[src/rtl/alu.sv]
// Registered 32-bit MiniMicro ALU: logic, add/sub with carry, multiply, shift/rotate,
// extend and compare, with result and NZCV flags captured on the rising clock edge.
module alu (
   input  logic        clk,
   input  logic        rst_n,
   input  logic [4:0]  instruction,
   input  logic [31:0] num1,
   input  logic [31:0] num2,
   output logic [31:0] result,
   output logic [3:0]  flags
);

   localparam logic [4:0] OP_NOP  = 5'd0;
   localparam logic [4:0] OP_ANDS = 5'd1;
   localparam logic [4:0] OP_ORRS = 5'd2;
   localparam logic [4:0] OP_MVNS = 5'd3;
   localparam logic [4:0] OP_EORS = 5'd4;
   localparam logic [4:0] OP_ADCS = 5'd5;
   localparam logic [4:0] OP_ADDS = 5'd6;
   localparam logic [4:0] OP_SBCS = 5'd7;
   localparam logic [4:0] OP_SUB  = 5'd8;
   localparam logic [4:0] OP_MULS = 5'd9;
   localparam logic [4:0] OP_LSRS = 5'd10;
   localparam logic [4:0] OP_LSLS = 5'd11;
   localparam logic [4:0] OP_ASR  = 5'd12;
   localparam logic [4:0] OP_ROR  = 5'd13;
   localparam logic [4:0] OP_UXTB = 5'd14;
   localparam logic [4:0] OP_UXTH = 5'd15;
   localparam logic [4:0] OP_SXTB = 5'd16;
   localparam logic [4:0] OP_SXTH = 5'd17;
   localparam logic [4:0] OP_CMP  = 5'd18;

   logic [7:0]  sh;
   logic        is_sub;
   logic        cin;
   logic [31:0] opb;
   logic [32:0] sum;
   logic        ovf;
   logic [31:0] mul_lo;
   logic [32:0] lsl_v;
   logic [32:0] lsr_v;
   logic [32:0] asr_v;
   logic [31:0] ror_v;

   assign sh = num2[7:0];

   // Subtraction is A + ~B + carry-in, so C directly reads as NOT borrow.
   assign is_sub = (instruction == OP_SBCS) || (instruction == OP_SUB) || (instruction == OP_CMP);
   assign opb    = is_sub ? ~num2 : num2;
   always_comb begin
      cin = 1'b0;
      case (instruction)
         OP_ADCS, OP_SBCS: cin = flags[1];
         OP_SUB, OP_CMP:   cin = 1'b1;
         default:          cin = 1'b0;
      endcase
   end
   assign sum    = {1'b0, num1} + {1'b0, opb} + {32'd0, cin};
   assign ovf    = (num1[31] == opb[31]) && (sum[31] != num1[31]);
   assign mul_lo = num1 * num2;

   // Extra guard bit catches the last bit shifted out (valid for 1..32).
   assign lsl_v = {1'b0, num1} << sh;
   assign lsr_v = {num1, 1'b0} >> sh;
   assign asr_v = $signed({num1, 1'b0}) >>> sh;
   assign ror_v = (num1 >> sh[4:0]) | (num1 << (6'd32 - {1'b0, sh[4:0]}));

   logic [31:0] res_n;
   logic [31:0] nz_src;
   logic        upd_nz;
   logic        c_n;
   logic        v_n;

   always_comb begin
      res_n  = result;
      nz_src = result;
      upd_nz = 1'b0;
      c_n    = flags[1];
      v_n    = flags[0];
      case (instruction)
         OP_ANDS: begin res_n = num1 & num2; upd_nz = 1'b1; end
         OP_ORRS: begin res_n = num1 | num2; upd_nz = 1'b1; end
         OP_MVNS: begin res_n = ~num1;       upd_nz = 1'b1; end
         OP_EORS: begin res_n = num1 ^ num2; upd_nz = 1'b1; end
         OP_MULS: begin res_n = mul_lo;      upd_nz = 1'b1; end
         OP_ADCS, OP_ADDS, OP_SBCS, OP_SUB: begin
            res_n  = sum[31:0];
            upd_nz = 1'b1;
            c_n    = sum[32];
            v_n    = ovf;
         end
         OP_CMP: begin
            nz_src = sum[31:0];
            c_n    = sum[32];
            v_n    = ovf;
         end
         OP_LSLS: begin
            upd_nz = 1'b1;
            if (sh == 8'd0) res_n = num1;
            else if (sh <= 8'd32) begin res_n = lsl_v[31:0]; c_n = lsl_v[32]; end
            else begin res_n = 32'd0; c_n = 1'b0; end
         end
         OP_LSRS: begin
            upd_nz = 1'b1;
            if (sh == 8'd0) res_n = num1;
            else if (sh <= 8'd32) begin res_n = lsr_v[32:1]; c_n = lsr_v[0]; end
            else begin res_n = 32'd0; c_n = 1'b0; end
         end
         OP_ASR: begin
            upd_nz = 1'b1;
            if (sh == 8'd0) res_n = num1;
            else if (sh < 8'd32) begin res_n = asr_v[32:1]; c_n = asr_v[0]; end
            else begin res_n = {32{num1[31]}}; c_n = num1[31]; end
         end
         OP_ROR: begin
            upd_nz = 1'b1;
            res_n  = ror_v;
            if (sh != 8'd0) c_n = ror_v[31];
         end
         OP_UXTB: res_n = {24'd0, num1[7:0]};
         OP_UXTH: res_n = {16'd0, num1[15:0]};
         OP_SXTB: res_n = {{24{num1[7]}}, num1[7:0]};
         OP_SXTH: res_n = {{16{num1[15]}}, num1[15:0]};
         default: res_n = result;
      endcase
      if (upd_nz) nz_src = res_n;
   end

   logic n_n;
   logic z_n;
   assign n_n = (upd_nz || instruction == OP_CMP) ? nz_src[31] : flags[3];
   assign z_n = (upd_nz || instruction == OP_CMP) ? (nz_src == 32'd0) : flags[2];

   always_ff @(posedge clk or negedge rst_n) begin
      if (!rst_n) begin
         result <= 32'd0;
         flags  <= 4'b0000;
      end else begin
         result <= res_n;
         flags  <= {n_n, z_n, c_n, v_n};
      end
   end

endmodule

[config.mk]
export PLATFORM = asap7
export DESIGN_NAME = alu
export DESIGN_NICKNAME = d
export VERILOG_FILES = /design/src/rtl/alu.sv
export SDC_FILE = /design/constraint.sdc
export NUM_CORES = 2
export LEC_CHECK = 0
export ABC_CLOCK_PERIOD_IN_PS = 1610
export CORE_UTILIZATION = 50
export CORNER = TC
export DETAILED_ROUTE_END_ITERATION = 8
export DONT_BUFFER_PORTS = 1
export HOLD_SLACK_MARGIN = 10.0
export PLACE_DENSITY = 0.7
export SLEW_MARGIN = 20
export SYNTH_ARGS = -nofsm -noshare
export SYNTH_HDL_FRONTEND = slang
export SYNTH_SLANG_ARGS = --single-unit
[constraint.sdc]
# times in ps, capacitances in fF
create_clock -name clk -period 1610 [get_ports clk]
set_input_delay 322 -clock clk [delete_from_list [all_inputs] [get_ports clk]]
set_output_delay 322 -clock clk [all_outputs]
set_load 0.5 [all_outputs]
==> run_results.csv <==
group,metric,value,unit
global_route,grt_usage,0.173,
layout,area_growth,-2.79,%
floorplanning,start_util,0.506,
synth,synthDistinctLibCells,53,
timing,timing.slew.headroom,0.131,
clocking,htree_levels,2,
timing,finalCritPeriodShare,0.930,
timing,fin_skew,2.61,ps
detailed_routing,dr.pass1.iters,5,
clocking,clk_pin_slew,16,ps
clocking,cts_tree,"done",
global_route,grt_max_degree,123,
floorplanning,core_area,890,sq um
synth,async_flop_share,1.00,
clocking,clockBufferDepth,2,
synth,synth-seq-cells,36,
placed_design,dp_cells,4330,
detailed_routing,wire_per_inst,3.53,um
synth,yosysSeqAreaShare,0.0303,
synth,synth_warnings,1,
floorplanning,fp.dieW,32.0,um
timing,layout_min_cycle_time,1498,ps
setup_path,endpoint_kind,"flop",
setup_path,crit_type,"in -> reg",
placed_design,io_buffer_count,0,
detailed_routing,drc,0,
layout,fin_cells,4338,
synth,syn-cell-area,450,sq um
clocking,cts_setup_buffers,0,
timing,slew_violations,0,
detailed_routing,ant_nets,0,
worst_hold_path,holdCritPathClass,"reg -> reg",
timing,hold_viol_final,0,
timing,worst_pin_slew,278,ps
detailed_routing,drt-initial-drc-count,1178,
clocking,root_buffer,"BUFx8",
floorplanning,rows,110,
global_route,grt-ovfl-total,0,
synth,synth.area.top_cells,"FAx1 18%, AND2x2 11%, XNOR2x2 8.1%",
synth,synthTopCellsByCount,"796 x INVx1, 548 x AND2x2, 396 x FAx1",
floorplanning,die_y,32.0,um
clocking,cts_hold_buf,0,
floorplanning,pin_count,107,
setup_path,crit_fanout,108,
synth,synth_area_leader_cell,"FAx1",
timing,rsz0062_at_grt,"false",
timing,max_freq,668,MHz
detailed_routing,wl,15.3,mm
outcome,status,"completed",
synth,synth.most_common_cell,"INVx1",
detailed_routing,wl_m3,7.04,mm
floorplanning,dieArea,1020,sq um
placed_design,placed_cell_area,437,sq um
layout,drive_gt1_frac,0.378,
setup_path,crit_required,1640,ps
layout,n_antenna_cell,0,
clocking,numClockSinks,36,
layout,postLayoutCellArea,438,sq um
detailed_routing,wl_m2,4.13,mm
clocking,cts.repair.resized,0,
synth,yosysTopAreaCellShare,0.179,
global_route,grt_pass1_wl,21.5,mm
clocking,cts_made_buffers,5,
synth,ys.flop_type,"DFFASRHQNx1",
synth,synth_cells,4337,
timing,setup_tns,0,ps
detailed_routing,vias,39312,
global_route,grt_pass1_vias,33409,
detailed_routing,dr_wl_m4,3.31,mm
timing,finalSetupViolCount,0,
placed_design,hpwl,11.7,mm
flow_run,maxCapViolations,0,
setup_path,cp.arrival,1528,ps
setup_path,setup.worst_path.start_class,"input port",
clocking,clk_latency,49,ps
synth,synth_area_per_cell,0.104,sq um
timing,whs,58.7,ps
placed_design,place_congestion,0.719,
layout,fin_nets,4528,
detailed_routing,viasPerCell,9.06,
-- metrics by stage --
step                utilization  setup WS (ps)
finish                    0.492            112
global placement          0.491            166
CTS                       0.492            213
global route              0.492            122
floorplan                     -           8.60
detailed placement        0.491            162
-- layer usage --
layer	GRT usage	share of wire
M2	0.364	0.27
M3	0.338	0.46
M4	0.101	0.22
M5	0.0476	0.049
M6	0	0.0049
M7	0.000270	0.00020
-- area by class of cell --
cell class / instances / area (sq um)
fillers: 4827 / 452
repair buffers: 15 / 1.31
multi-input cells: 3168 / 377
clock buffers: 6 / 1.08
clock inverters: 2 / 0.160
tie cells: 36 / 1.57
inverters: 799 / 35.0
flip-flops and latches: 36 / 13.6
well taps: 276 / 8.05
-- critical path: stages --
cell,delay (ps)
NAND2x1,66
FAx1,80
FAx1,76
FAx1,89
AO32x1,52
OAI21x1,19
XOR2x2,34
XOR2x2,36
FAx1,40
INVx1,21
FAx1,111
OA211x2,77
AO21x1,30
OR3x1,33
AO21x1,23
AO32x1,39
XNOR2x2,31
NAND2x1,10
AND5x1,54
AO22x1,31
AO31x2,26
AND4x1,27
AND5x1,41
AND3x1,25
AO21x1,16
AO32x2,27
-- logic make-up after synthesis --
| group | share of synthesized area |
|---|---|
| AOI/OAI and AO/OA | 0.266 |
| xor gates and xnor gates | 0.113 |
| adders and majority gates | 0.189 |
| buffers and inverters | 0.133 |
| DFF | 0.0303 |
| other | 0.0000971 |
| and+or+nand+nor | 0.269 |
-- path summary, 6_finish.rpt --
kind | startpoint | to | slack [ps] | cells past startpoint
setup / recovery | num2[3] | flags[2]$_DFFE_PN0P_ | 112 | 26
hold / removal | result[2]$_DFF_PN0_ | result[2]$_DFF_PN0_ | 59 | 1
setup reg to reg | flags[1]$_DFFE_PN0P_ | flags[2]$_DFFE_PN0P_ | 810 | 21
max in group asynchronous | rst_n | result[0]$_DFF_PN0_ | 1344 | 0
hold reg to reg | result[2]$_DFF_PN0_ | result[2]$_DFF_PN0_ | 59 | 1
min in group asynchronous | rst_n | result[15]$_DFF_PN0_ | 248 | 0
-- state kept, by name, summed over array words and instances (netlist names) --
| register | flops |
|---|---|
| result | 32 |
| flags | 4 |
-- cell usage in the layout (no fill, tap or decap), types with 35 or more instances in the layout --
cell         netlist  final
OAI21x1           48     48
OR3x1            183    183
TIEHIx1            1     36
FAx1             396    396
OA21x2           192    192
XNOR2x2          228    228
NAND2x1          213    213
AND3x1            97     97
DFFASRHQNx1       36     36
AOI21x1           56     56
XOR2x2            89     89
OR2x2            111    111
INVx1            796    794
AO21x1           323    323
NOR2x1           113    113
AO221x1           35     35
OA211x2          229    229
AO32x1            52     52
AND2x2           548    548
Power is left out: the tool's default activity adds up to more than one toggle a clock period on the data nets, which glitch-free logic cannot reach.
